`config.mk`:
```
export PLATFORM = ihp-sg13g2
export DESIGN_NAME = intra_pred_scheduler_flat
export DESIGN_NICKNAME = d
export VERILOG_FILES = /design/src/rtl/intra_pred_scheduler_if.sv /design/src/rtl/intra_pred_scheduler.sv /design/src/flat_wrapper.sv
export SDC_FILE = /design/constraint.sdc
export NUM_CORES = 1
export LEC_CHECK = 0
export ABC_AREA = 0
export BUFFER_PORTS_ARGS = -buffer_cell sg13g2_buf_1
export CORE_AREA = 30 30 103 106
export DETAILED_ROUTE_END_ITERATION = 10
export DIE_AREA = 0 0 133 136
export GPL_TIMING_DRIVEN = 0
export HOLD_SLACK_MARGIN = 0.12
export PLACE_DENSITY = 0.82
export SLEW_MARGIN = 5
export SYNTH_ARGS = -nofsm -noshare
export SYNTH_HDL_FRONTEND = slang
export SYNTH_SLANG_ARGS = --single-unit
export TNS_END_PERCENT = 10
```
`constraint.sdc`:
```
create_clock -name clk -period 2.7 [get_ports clk]
set_input_delay 0.54 -clock clk [delete_from_list [all_inputs] [get_ports clk]]
set_output_delay 0.54 -clock clk [all_outputs]
set_load 0.05 [all_outputs]
```
`src/rtl/intra_pred_scheduler_if.sv`:
```
// intra_pred_scheduler_if
//
// Purpose: bundles the control and status signals of the angular
// intra-prediction scheduler. Clock and reset are not part of the bundle.
//
// Signals:
//   start, abort, ref_ack, ready_in  - driven by the controlling side (master)
//   ref_req, busy                    - block-level status from the scheduler
//   en1, en2                         - stage-1 / stage-2 pipeline enables
//   row_valid, out_mode, out_row     - stage-2 output row valid and its tag
//   mode_done, all_done              - completion pulses
//
// Modports:
//   master - controller / environment side
//   slave  - the scheduler itself
interface intra_pred_scheduler_if #(
    parameter int BLK_LOG2 = 3
);
    logic                start;
    logic                abort;
    logic                ref_ack;
    logic                ready_in;
    logic                ref_req;
    logic                busy;
    logic                en1;
    logic                en2;
    logic                row_valid;
    logic [5:0]          out_mode;
    logic [BLK_LOG2-1:0] out_row;
    logic                mode_done;
    logic                all_done;

    modport master (
        output start, abort, ref_ack, ready_in,
        input  ref_req, busy, en1, en2, row_valid, out_mode, out_row,
               mode_done, all_done
    );

    modport slave (
        input  start, abort, ref_ack, ready_in,
        output ref_req, busy, en1, en2, row_valid, out_mode, out_row,
               mode_done, all_done
    );
endinterface

```
`src/rtl/intra_pred_scheduler.sv`:
```
// intra_pred_scheduler
//
// Purpose: sequences one prediction block through every angular mode, row by
// row. After a single reference-sample load it issues one (mode,row) pair per
// cycle into a two-stage prediction pipeline (en1 = index/weight stage,
// en2 = interpolation stage). A mode/row tag follows each row so the cost
// unit can attribute the stage-2 output. ready_in low freezes everything.
//
// Ports:
//   clk, rst_n   - clock, asynchronous active-low reset
//   bus (slave)  - start/abort/ref_ack/ready_in in; ref_req, busy, en1, en2,
//                  row_valid, out_mode, out_row, mode_done, all_done out
//
// Parameters:
//   BLK_LOG2    - log2 of block size N (N rows per mode)
//   MODE_FIRST  - first angular mode issued
//   MODE_LAST   - last angular mode issued
//
// Build option:
//   INTRA_SCHED_PLANAR_DC_EN - when defined, modes 0 (planar) and 1 (DC)
//   are issued before MODE_FIRST..MODE_LAST.
module intra_pred_scheduler #(
    parameter int BLK_LOG2   = 3,
    parameter int MODE_FIRST = 2,
    parameter int MODE_LAST  = 34
) (
    input logic                   clk,
    input logic                   rst_n,
    intra_pred_scheduler_if.slave bus
);

    localparam logic [BLK_LOG2-1:0] ROW_LAST     = '1;
    localparam logic [5:0]          MODE_FIRST_L = 6'(MODE_FIRST);
    localparam logic [5:0]          MODE_LAST_L  = 6'(MODE_LAST);
`ifdef INTRA_SCHED_PLANAR_DC_EN
    localparam logic [5:0]          MODE_START   = 6'd0;
`else
    localparam logic [5:0]          MODE_START   = MODE_FIRST_L;
`endif

    typedef enum logic [1:0] {IDLE, LOAD, RUN, FLUSH} state_t;

    state_t              state;
    logic [5:0]          mode_cnt;
    logic [BLK_LOG2-1:0] row_cnt;
    logic                s1, s2;
    logic [5:0]          s1_mode, s2_mode;
    logic [BLK_LOG2-1:0] s1_row, s2_row;
    logic                ref_req_q, busy_q, mode_done_q, all_done_q;

    logic                adv, issue, xfer, last_issue, last_xfer, pipe_on;
    logic [5:0]          mode_next;

    // abort outranks ready_in, so an aborting cycle neither advances nor
    // counts as a transfer; done pulses are therefore suppressed as well.
    always_comb begin
        pipe_on    = (state == RUN) || (state == FLUSH);
        adv        = bus.ready_in & ~bus.abort;
        issue      = (state == RUN) & adv;
        xfer       = s2 & bus.ready_in & ~bus.abort;
        last_issue = issue && (mode_cnt == MODE_LAST_L) && (row_cnt == ROW_LAST);
        last_xfer  = (state == FLUSH) && xfer &&
                     (s2_mode == MODE_LAST_L) && (s2_row == ROW_LAST);
        mode_next  = mode_cnt + 6'd1;
`ifdef INTRA_SCHED_PLANAR_DC_EN
        // DC (mode 1) is followed directly by the first angular mode
        if (mode_cnt == 6'd1)
            mode_next = MODE_FIRST_L;
`endif
    end

    assign bus.en1       = issue;
    assign bus.en2       = pipe_on & adv & s1;
    assign bus.row_valid = s2;
    assign bus.out_mode  = s2_mode;
    assign bus.out_row   = s2_row;
    assign bus.ref_req   = ref_req_q;
    assign bus.busy      = busy_q;
    assign bus.mode_done = mode_done_q;
    assign bus.all_done  = all_done_q;

    // Control FSM, row/mode counters and the two-stage valid/tag pipeline.
    // Done pulses are registered and appear the cycle after the transfer.
    always_ff @(posedge clk or negedge rst_n) begin
        if (!rst_n) begin
            state       <= IDLE;
            mode_cnt    <= '0;
            row_cnt     <= '0;
            s1          <= 1'b0;
            s2          <= 1'b0;
            s1_mode     <= '0;
            s2_mode     <= '0;
            s1_row      <= '0;
            s2_row      <= '0;
            ref_req_q   <= 1'b0;
            busy_q      <= 1'b0;
            mode_done_q <= 1'b0;
            all_done_q  <= 1'b0;
        end else begin
            mode_done_q <= 1'b0;
            all_done_q  <= 1'b0;
            if (busy_q && bus.abort) begin
                state     <= IDLE;
                busy_q    <= 1'b0;
                ref_req_q <= 1'b0;
                s1        <= 1'b0;
                s2        <= 1'b0;
                s1_mode   <= '0;
                s2_mode   <= '0;
                s1_row    <= '0;
                s2_row    <= '0;
            end else begin
                if (xfer && (s2_row == ROW_LAST))
                    mode_done_q <= 1'b1;
                if (pipe_on && adv) begin
                    s1      <= issue;
                    s1_mode <= mode_cnt;
                    s1_row  <= row_cnt;
                    s2      <= s1;
                    s2_mode <= s1_mode;
                    s2_row  <= s1_row;
                end
                case (state)
                    IDLE: begin
                        if (bus.start) begin
                            state     <= LOAD;
                            busy_q    <= 1'b1;
                            ref_req_q <= 1'b1;
                            mode_cnt  <= MODE_START;
                            row_cnt   <= '0;
                        end
                    end
                    LOAD: begin
                        if (bus.ref_ack) begin
                            state     <= RUN;
                            ref_req_q <= 1'b0;
                        end
                    end
                    RUN: begin
                        if (last_issue) begin
                            state <= FLUSH;
                        end else if (issue) begin
                            row_cnt <= row_cnt + 1'b1;
                            if (row_cnt == ROW_LAST)
                                mode_cnt <= mode_next;
                        end
                    end
                    FLUSH: begin
                        if (last_xfer) begin
                            state      <= IDLE;
                            busy_q     <= 1'b0;
                            all_done_q <= 1'b1;
                        end
                    end
                    default: state <= IDLE;
                endcase
            end
        end
    end

endmodule

```
`src/flat_wrapper.sv`:
```
// flat-port wrapper written by rule: the top's interface ports become plain ports
module intra_pred_scheduler_flat 
#(
    parameter int BLK_LOG2   = 3,
    parameter int MODE_FIRST = 2,
    parameter int MODE_LAST  = 34
)
  (clk, rst_n, bus_start, bus_abort, bus_ref_ack, bus_ready_in, bus_ref_req, bus_busy, bus_en1, bus_en2, bus_row_valid, bus_out_mode, bus_out_row, bus_mode_done, bus_all_done);
  intra_pred_scheduler_if #(.BLK_LOG2(BLK_LOG2)) bus_i ();
  input logic clk;
  input logic rst_n;
  input wire logic [$bits(bus_i.start)-1:0] bus_start;
  input wire logic [$bits(bus_i.abort)-1:0] bus_abort;
  input wire logic [$bits(bus_i.ref_ack)-1:0] bus_ref_ack;
  input wire logic [$bits(bus_i.ready_in)-1:0] bus_ready_in;
  output wire logic [$bits(bus_i.ref_req)-1:0] bus_ref_req;
  output wire logic [$bits(bus_i.busy)-1:0] bus_busy;
  output wire logic [$bits(bus_i.en1)-1:0] bus_en1;
  output wire logic [$bits(bus_i.en2)-1:0] bus_en2;
  output wire logic [$bits(bus_i.row_valid)-1:0] bus_row_valid;
  output wire logic [$bits(bus_i.out_mode)-1:0] bus_out_mode;
  output wire logic [$bits(bus_i.out_row)-1:0] bus_out_row;
  output wire logic [$bits(bus_i.mode_done)-1:0] bus_mode_done;
  output wire logic [$bits(bus_i.all_done)-1:0] bus_all_done;
  assign bus_i.start = bus_start;
  assign bus_i.abort = bus_abort;
  assign bus_i.ref_ack = bus_ref_ack;
  assign bus_i.ready_in = bus_ready_in;
  assign bus_ref_req = bus_i.ref_req;
  assign bus_busy = bus_i.busy;
  assign bus_en1 = bus_i.en1;
  assign bus_en2 = bus_i.en2;
  assign bus_row_valid = bus_i.row_valid;
  assign bus_out_mode = bus_i.out_mode;
  assign bus_out_row = bus_i.out_row;
  assign bus_mode_done = bus_i.mode_done;
  assign bus_all_done = bus_i.all_done;
  intra_pred_scheduler #(.BLK_LOG2(BLK_LOG2), .MODE_FIRST(MODE_FIRST), .MODE_LAST(MODE_LAST)) u_core (.clk(clk), .rst_n(rst_n), .bus(bus_i));
endmodule
```
==> results of run 1 <==
==> cells in the mapped netlist <==
cell type and instances:
a22oi_1 5, a21o_1 1, nor4_2 1, and2_1 7, or2_1 4, dfrbpq_1 35
nand3_1 13, nor3_1 5, nand2_1 29, nor2_1 6, nand2b_1 4, buf_1 7
nor2_2 1, or4_2 1, a221oi_1 1, nand4_1 4, nor2b_1 4, a21oi_1 21
inv_1 20, mux2_1 2, and4_1 1, o21ai_1 20, nand3b_1 1, buf_4 1
buf_2 1
==> per-layer routing <==
metal   up-vias  GRT usage  wire (µm)
Metal2      659      0.112       2980
Metal5        -          0          0
Metal4        0          0        212
Metal1      784          -          -
Metal3       45     0.0713       2480
==> sequential cells by signal, summed over array words and instances, names as in the netlist <==
register and flops:
u_core.bus.ref_req 1, u_core.s1 1, u_core.s1_mode 6, u_core.bus.mode_done 1
u_core.state 2, u_core.bus.row_valid 1, u_core.bus.busy 1, u_core.bus.all_done 1
u_core.bus.out_row 3, u_core.s1_row 3, u_core.mode_cnt 6, u_core.bus.out_mode 6
u_core.row_cnt 3
==> cells by family (layout without fill, tap and decap cells) <==
| group | Yosys count | count (layout) | share of synthesized area |
|---|---|---|---|
| multiplexers | 2 | 2 | 0.0117 |
| AO/OA/AOI/OAI | 48 | 48 | 0.146 |
| buffers and inverters | 29 | 78 | 0.0592 |
| AND/OR/NAND/NOR | 81 | 81 | 0.229 |
| flip-flops | 35 | 35 | 0.554 |
==> worst max-delay path, delay by kind of cell <==
kind / cells / cell delay (ns)
AND/OR/NAND/NOR: 3 / 0.46
buffers and inverters: 5 / 0.59
==> report_power, final <==
group	switching (W)	total (W)	internal (W)
Combinational	0.000194	0.000296	0.000102
Clock	0.000121	0.000248	0.000127
Sequential	0.0000655	0.000903	0.000838
Total	0.000380	0.00145	0.00107
==> worst max path at each step <==
stage | slack [ns] | to | from | cells after the start
2_1_floorplan | 0.97 | bus_en2 | bus_ready_in | 5
3_3_place_gp | 0.69 | bus_en2 | bus_ready_in | 7
3_5_place_dp | 0.57 | bus_en2 | bus_ready_in | 8
4_1_cts | 0.57 | bus_en2 | bus_ready_in | 8
5_1_grt | 0.52 | bus_en2 | bus_ready_in | 8
6_report | 0.57 | bus_en2 | bus_ready_in | 8
==> stage by stage <==
stage / hold WS [ns] / power (W) / setup slack, ns / cells
2_1_floorplan: 0.267 / 0.00110 / 0.970 / 195
3_5_place_dp: 0.286 / 0.00120 / 0.569 / 230
6_report: 0.299 / 0.00145 / 0.567 / 244
3_3_place_gp: 0.280 / 0.00118 / 0.695 / 216
5_1_grt: 0.309 / 0.00150 / 0.519 / 244
4_1_cts: 0.297 / 0.00145 / 0.566 / 244
==> layout make-up <==
type	count	area, µm²	area share
Buffer	9	74.4	0.0212
Sequential cell	35	1710	0.489
Clock buffer	9	131	0.0372
Clock inverter	5	27.2	0.00776
Timing Repair Buffer	35	254	0.0724
Multi-Input combinational cell	131	1200	0.342
Inverter	20	109	0.0310
==> impl_metrics.py, run 1 <==
metrics = {
    "run_status": {
        "status": "finished, final reports clean",
    },
    "global_routing": {
        "grt_use_total": 0.0446,
        "grt_overflow": 0,
        "grt_pass1_wl_um": 9000,
        "grt_pass1_vias": 1456,
        "grt_max_degree": 9,
        "antenna_found_initial": 0,
    },
    "worst_hold_path": {
        "min_path_cells": 2,
        "min_to": "u_core.bus.out_mode[0]",
        "hold_start": "u_core.s1_mode[0]",
        "hold_path.class": "reg2reg",
    },
    "placed_design": {
        "io_buffer_count": 21,
        "gp_congestion": 0.493,
        "place_hpwl_um": 4450,
        "placed_area_um2": 3350,
    },
    "clock_tree": {
        "post-cts-setup-buffer-count": 0,
        "cts_buffer_depth": 2,
        "cts_resized": 0,
        "cts-buffers-inserted": 9,
        "root_buffer": "buf_4",
        "cts_tree": "done",
        "clkSinkCount": 35,
        "clk_latency_ns": 0.22,
        "path_clk_slew_ns": 0.04,
        "cts_max_level": 3,
        "holdBufCountCts": 0,
    },
    "cells_and_area": {
        "fin_area_um2": 3510,
        "area_growth_pct": 13.3,
        "final_util": 0.640,
        "final_common_cell": "buf_1",
        "drive_gt1_frac": 0.0574,
        "most-common-layout-cells": "buf_1, dfrbpq_1, nand2_1, inv_1, a21oi_1",
        "nets": 247,
        "fillers": 290,
        "n_antenna_cell": 0,
    },
    "die": {
        "ios": 22,
        "tapCellCount": 0,
        "start_util": 0.565,
        "core_area_um2": 5480,
        "row_count": 20,
        "fp.dieW_um": 133,
        "dieArea_um2": 18100,
        "die_h_um": 136,
    },
    "critical_path": {
        "max_stage_delay_ns": 0.22,
        "rr_endpoint": "u_core.mode_cnt[3]",
        "end_kind": "output port",
        "cp_slowest_cell": "nor2b_1",
        "worst_ep_arrival_time_ns": 1.59,
        "crit_chain": "buf_1 -> nor2b_1 -> and2_1 -> buf_1 -> buf_1 -> nand2_1 -> inv_1 -> buf_1",
        "path_max_fanout": 8,
        "crit_required_ns": 2.16,
        "reg2reg_setup_slack_ns": 1.24,
        "critPathKind": "in2out",
        "r2r-start": "u_core.row_cnt[2]",
        "reg2regPathDepth": 6,
        "crit_path_frequent_cell": "buf_1",
        "start_kind": "input port",
    },
    "route": {
        "vias": 1488,
        "wirelength_um": 5670,
        "drt-initial-drc-count": 88,
        "wl_per_cell_um": 23.2,
        "postRouteAntennaNets": 0,
        "viasPerCell": 6.10,
        "firstDrtPassIters": 4,
        "drc": 0,
    },
    "sta": {
        "fmax_mhz": 469,
        "min_period_ns": 2.13,
        "fin_skew_ns": 0.00657,
        "worst_slew_pin_slew_ns": 0.360,
        "setup_violations": 0,
        "setup_tns_ns": 0,
        "slew_viol_final": 0,
        "rsz0062_at_grt": "no",
        "relSlewSlack": 0.857,
        "finalHoldViolCount": 0,
        "post-route-period-util": 0.790,
        "drv_fanout": 0,
    },
    "yosys": {
        "synth_cell_types": 25,
        "syn_area_per_cell_um2": 15.9,
        "ys_warn_count": 1,
        "yosysSeqAreaShare": 0.554,
        "ys_seq_elements": 35,
        "postSynthCellCount": 195,
        "synthesis.nets": 201,
        "yosys.area.top_type": "dfrbpq_1",
        "synthesis.area_um2": 3100,
        "synth_top_cell_area_share": 0.554,
        "synth_area_leaders": "dfrbpq_1, nand2_1, a21oi_1",
    },
    "pwr": {
        "ir_worst_vdd_v": 0.00593,
        "powerDensity_nw_per_um2": 412,
        "p_leak_nw": 136,
    },
    "job": {
        "cap_violations": 0,
    },
}
Note: power is estimated with default switching activity, not from simulation.
==> run 2, diff against run 1 <==
--- a/config.mk
+++ b/config.mk
@@ -7,12 +7,12 @@
 export LEC_CHECK = 0
 export ABC_AREA = 0
 export BUFFER_PORTS_ARGS = -buffer_cell sg13g2_buf_1
-export CORE_AREA = 30 30 103 106
+export CORE_AREA = 30 30 105 108
 export DETAILED_ROUTE_END_ITERATION = 10
-export DIE_AREA = 0 0 133 136
+export DIE_AREA = 0 0 135 138
 export GPL_TIMING_DRIVEN = 0
 export HOLD_SLACK_MARGIN = 0.12
-export PLACE_DENSITY = 0.82
+export PLACE_DENSITY = 0.78
 export SLEW_MARGIN = 5
 export SYNTH_ARGS = -nofsm -noshare
 export SYNTH_HDL_FRONTEND = slang
==> constraint.sdc (replaced) <==
create_clock -name clk -period 2.2 [get_ports clk]
set_input_delay 0.44 -clock clk [delete_from_list [all_inputs] [get_ports clk]]
set_output_delay 0.44 -clock clk [all_outputs]
set_load 0.05 [all_outputs]
==> run 2 against run 1 <==
Against the previous run: non-clock buffer count down 1; utilization down 1.8 points; die area up 3.0%; combinational power up 21%; clock skew up 0.0025 ns; cell area down 0.21%; via count down 3.4%; flip-flop and latch count unchanged; clock power up 25%; largest power group unchanged.
==> impl_metrics.py, run 2 (synthesis results as in run 1) <==
metrics = {
    "cells_and_area": {
        "drive_gt1_frac": 0.0576,
        "area_growth_pct": 13.1,
        "n_antenna_cell": 0,
        "nets": 246,
        "final_util": 0.623,
        "most-common-layout-cells": "buf_1, dfrbpq_1, nand2_1, inv_1, a21oi_1",
        "fillers": 302,
        "final_cells": 243,
        "final_common_cell": "buf_1",
    },
    "global_routing": {
        "grt_pass1_wl_um": 8850,
        "grt_max_degree": 9,
        "grt_pass1_vias": 1412,
        "antenna_found_initial": 0,
        "grt_overflow": 0,
        "grt_use_total": 0.0427,
    },
    "clock_tree": {
        "clk_latency_ns": 0.22,
        "root_buffer": "buf_4",
        "post-cts-setup-buffer-count": 0,
        "cts_tree": "done",
        "path_clk_slew_ns": 0.04,
        "cts_max_level": 3,
        "clkSinkCount": 35,
        "holdBufCountCts": 0,
        "cts_buffer_depth": 2,
        "cts_resized": 0,
        "cts-buffers-inserted": 9,
    },
    "sta": {
        "rsz0062_at_grt": "no",
        "finalHoldWorstSlack_ns": 0.296,
        "relSlewSlack": 0.870,
        "post-route-period-util": 0.858,
        "setup_violations": 0,
        "fmax_mhz": 530,
        "fin_skew_ns": 0.00911,
        "slew_viol_final": 0,
        "finalHoldViolCount": 0,
        "setup_tns_ns": 0,
        "worst_slew_pin_slew_ns": 0.326,
        "min_period_ns": 1.89,
        "drv_fanout": 0,
    },
    "critical_path": {
        "worst_ep_arrival_time_ns": 1.45,
        "end_kind": "output port",
        "max_stage_delay_ns": 0.21,
        "path_max_fanout": 8,
        "critPathTopFamily": "buffers and inverters",
        "crit_path_frequent_cell": "buf_1",
        "crit_required_ns": 1.76,
        "cp_slowest_cell": "buf_1",
        "cp_num_buf_inv": 5,
        "critPathKind": "in2out",
        "crit_chain": "buf_1 -> nor2b_1 -> and2_1 -> buf_1 -> buf_1 -> nand2_1 -> inv_1 -> buf_1",
        "start_kind": "input port",
    },
    "die": {
        "dieArea_um2": 18600,
        "start_util": 0.551,
        "tapCellCount": 0,
        "fp.dieW_um": 135,
        "ios": 22,
        "core_area_um2": 5620,
        "die_h_um": 138,
        "row_count": 20,
    },
    "route": {
        "wl_metal3_um": 2460,
        "drt-initial-drc-count": 85,
        "drc": 0,
        "viasPerCell": 5.92,
        "vias": 1438,
        "firstDrtPassIters": 4,
        "metal2_length_um": 3100,
        "metal4_length_um": 106,
        "wirelength_um": 5670,
        "wl_per_cell_um": 23.3,
        "postRouteAntennaNets": 0,
    },
    "pwr": {
        "ir_worst_vdd_v": 0.00378,
        "p_leak_nw": 145,
        "powerDensity_nw_per_um2": 507,
    },
    "job": {
        "cap_violations": 0,
    },
    "placed_design": {
        "gp_congestion": 0.471,
        "io_buffer_count": 21,
        "dp_cells": 229,
        "place_hpwl_um": 4390,
    },
    "run_status": {
        "status": "finished, final reports clean",
    },
    "worst_hold_path": {
        "hold_path.class": "reg2reg",
    },
}
[run 2: cell count changes in the layout (fill, tap and decap cells not counted)]
cell,delta
buf_1,-1
[run 2: final timing paths]
check,startpoint,to,slack [ns],depth (start not counted)
setup / recovery,bus_ready_in,bus_en2,0.31,8
hold / removal,u_core.s1_mode[4],u_core.bus.out_mode[4],0.30,2
setup reg to reg,u_core.state[1],u_core.bus.out_mode[5],0.77,9
hold reg to reg,u_core.s1_mode[4],u_core.bus.out_mode[4],0.30,2
max in group asynchronous,rst_n,u_core.bus.ref_req,1.21,3
min in group asynchronous,rst_n,u_core.s1_mode[3],0.68,2
[run 2: through the flow]
step | cell area (µm²) | total power, W | setup slack (ns)
global route | 3500 | 0.00185 | 0.202
finish | 3500 | 0.00177 | 0.313
detailed placement | 3340 | 0.00148 | 0.303
floorplan | 3100 | 0.00136 | 0.670
global placement | 3250 | 0.00145 | 0.379
CTS | 3500 | 0.00178 | 0.275
[run 2: area by class of cell]
cell class / count / area, µm² / share of cell area
clock buffers: 9 / 131 / 0.0373
flip-flops and latches: 35 / 1710 / 0.490
plain buffers: 9 / 74.4 / 0.0212
clock inverters: 5 / 27.2 / 0.00777
repair buffers: 34 / 247 / 0.0705
multi-input cells: 131 / 1200 / 0.342
inverters: 20 / 109 / 0.0311
[run 2: report_power, final]
part / internal [W] / switching, W
combinational: 0.000125 / 0.000234
clock: 0.000157 / 0.000152
sequential: 0.00103 / 0.0000794
[run 2: layer usage]
layer,GRT usage,share of wire,up-vias
Metal3,0.0682,0.43,24
Metal5,0,0,-
Metal2,0.106,0.55,637
Metal4,0,0.019,0
Metal1,-,-,777
[run 2: worst min-delay path, stage by stage (launching register included)]
cell and delay [ns]:
dfrbpq_1 0.18, inv_1 0.03, o21ai_1 0.05
==> run 3, diff against run 2 <==
--- a/config.mk
+++ b/config.mk
@@ -12,7 +12,7 @@
 export DIE_AREA = 0 0 135 138
 export GPL_TIMING_DRIVEN = 0
 export HOLD_SLACK_MARGIN = 0.12
-export PLACE_DENSITY = 0.78
+export PLACE_DENSITY = 0.79
 export SLEW_MARGIN = 5
 export SYNTH_ARGS = -nofsm -noshare
 export SYNTH_HDL_FRONTEND = slang
==> run 3 against run 2 <==
Against the previous run: total power up 0.53%; wire length up 2.4%; non-clock buffer count unchanged; clock-buffer cell count unchanged; register-to-register slack about the same; critical path type unchanged; largest cell class unchanged; largest power group unchanged.
==> impl_metrics.py, run 3 (synthesis results as in run 1) <==
metrics = {
    "placed_design": {
        "place_hpwl_um": 4530,
        "io_buffer_count": 21,
        "gp_congestion": 0.491,
    },
    "worst_hold_path": {
        "hold_path.class": "reg2reg",
        "hold_start": "u_core.s1_row[0]",
        "min_to": "u_core.bus.out_row[0]",
        "min_path_cells": 2,
    },
    "clock_tree": {
        "cts_resized": 0,
        "cts-buffers-inserted": 9,
        "root_buffer": "buf_4",
        "path_clk_slew_ns": 0.04,
        "holdBufCountCts": 0,
        "cts_max_level": 3,
        "clk_latency_ns": 0.22,
        "post-cts-setup-buffer-count": 0,
        "cts_buffer_depth": 2,
        "cts_tree": "done",
        "clkSinkCount": 35,
    },
    "cells_and_area": {
        "most-common-layout-cells": "buf_1, dfrbpq_1, nand2_1, inv_1, a21oi_1",
        "area_growth_pct": 13.1,
        "final_util": 0.623,
        "drive_gt1_frac": 0.0576,
        "final_common_cell": "buf_1",
        "multi_input_area_um2": 1200,
        "fillers": 295,
        "nets": 246,
        "n_antenna_cell": 0,
        "ff_latch_area_um2": 1710,
    },
    "sta": {
        "min_period_ns": 1.89,
        "relSlewSlack": 0.852,
        "slew_viol_final": 0,
        "fin_skew_ns": 0.00521,
        "rsz0062_at_grt": "no",
        "drv_fanout": 0,
        "finalHoldViolCount": 0,
        "setup_violations": 0,
        "setup_tns_ns": 0,
        "finalHoldWorstSlack_ns": 0.293,
        "fmax_mhz": 530,
        "worst_slew_pin_slew_ns": 0.370,
        "post-route-period-util": 0.857,
    },
    "global_routing": {
        "busiest_layer": "Metal2",
        "grt_use_total": 0.0445,
        "use_metal2": 0.106,
        "grt_pass1_wl_um": 9310,
        "grt_overflow": 0,
        "use_metal4": 0.000718,
        "grt_max_degree": 9,
        "use_metal3": 0.0746,
        "grt_pass1_vias": 1463,
        "antenna_found_initial": 0,
    },
    "route": {
        "wl_metal3_um": 2640,
        "metal4_length_um": 98,
        "viasPerCell": 6.14,
        "wirelength_um": 5800,
        "drt-initial-drc-count": 92,
        "firstDrtPassIters": 4,
        "metal2_length_um": 3060,
        "vias": 1491,
        "wl_per_cell_um": 23.9,
        "drc": 0,
        "postRouteAntennaNets": 0,
    },
    "die": {
        "ios": 22,
        "die_h_um": 138,
        "start_util": 0.551,
        "core_area_um2": 5620,
        "row_count": 20,
        "fp.dieW_um": 135,
        "tapCellCount": 0,
        "dieArea_um2": 18600,
    },
    "pwr": {
        "power_frac_seq": 0.622,
        "powerDensity_nw_per_um2": 509,
        "clkPwrFrac": 0.174,
        "total_power_w": 0.00178,
        "ir_worst_vdd_v": 0.00332,
        "p_comb_frac": 0.205,
        "p_leak_nw": 147,
        "p_sw_w": 0.000474,
        "intPower_w": 0.00131,
        "switching_share": 0.266,
    },
    "critical_path": {
        "reg2reg_setup_slack_ns": 0.77,
        "crit_path_frequent_cell": "buf_1",
        "rr_endpoint": "u_core.mode_cnt[3]",
        "cp_slowest_cell": "buf_1",
        "path_max_fanout": 8,
        "reg2regPathDepth": 6,
        "crit_chain": "buf_1 -> nor2b_1 -> and2_1 -> buf_1 -> buf_1 -> nand2_1 -> inv_1 -> buf_1",
        "critPathKind": "in2out",
        "max_stage_delay_ns": 0.20,
        "r2r-start": "u_core.row_cnt[2]",
        "start_kind": "input port",
        "end_kind": "output port",
        "worst_ep_arrival_time_ns": 1.45,
        "crit_required_ns": 1.76,
    },
    "run_status": {
        "status": "finished, final reports clean",
    },
    "job": {
        "cap_violations": 0,
    },
}
==> run 3: cell counts in the layout (fill, tap and decap cells not counted) <==
No cell type changed its count.
==> run 3: power by group through the flow <==
stage / logic [W] / clock network [W] / registers (W)
after detailed placement: 0.000363 / 0 / 0.00112
final: 0.000365 / 0.000309 / 0.00111
after global routing: 0.000404 / 0.000344 / 0.00112
after global placement: 0.000336 / 0 / 0.00111
after floorplan: 0.000220 / 0 / 0.00114
after CTS: 0.000365 / 0.000320 / 0.00111
==> run 3: critical path: cells and delay by family <==
family,cells,cell delay [ns]
buf+inv,5,0.55
simple gates,3,0.44
==> run 3: worst max path at each step <==
stage	start	endpoint	slack, ns	cells after the start
floorplan	bus_ready_in	bus_en2	0.67	5
global placement	bus_ready_in	bus_en2	0.39	7
detailed placement	bus_ready_in	bus_en2	0.30	8
CTS	bus_ready_in	bus_en2	0.30	8
global route	bus_ready_in	bus_en2	0.22	8
finish	bus_ready_in	bus_en2	0.31	8
==> run 3: final cells by class <==
type	count	area share
sequential	35	0.490
multi-input combinational	131	0.342
timing repair buffer	34	0.0705
clock buffer	9	0.0373
inverter	20	0.0311
buffer	9	0.0212
clock inverter	5	0.00777
==> run 3: metrics by stage <==
step	std cells	setup WS (ns)	instance area (µm²)
after global routing	243	0.222	3500
after detailed placement	229	0.303	3340
final	243	0.315	3500
after global placement	216	0.393	3250
after CTS	243	0.300	3500
after floorplan	195	0.670	3100
==> run 3: layer usage <==
metal / part of all wire / vias up
Metal1: - / 778
Metal2: 0.53 / 697
Metal3: 0.46 / 16
Metal4: 0.017 / 0
Metal5: 0 / -
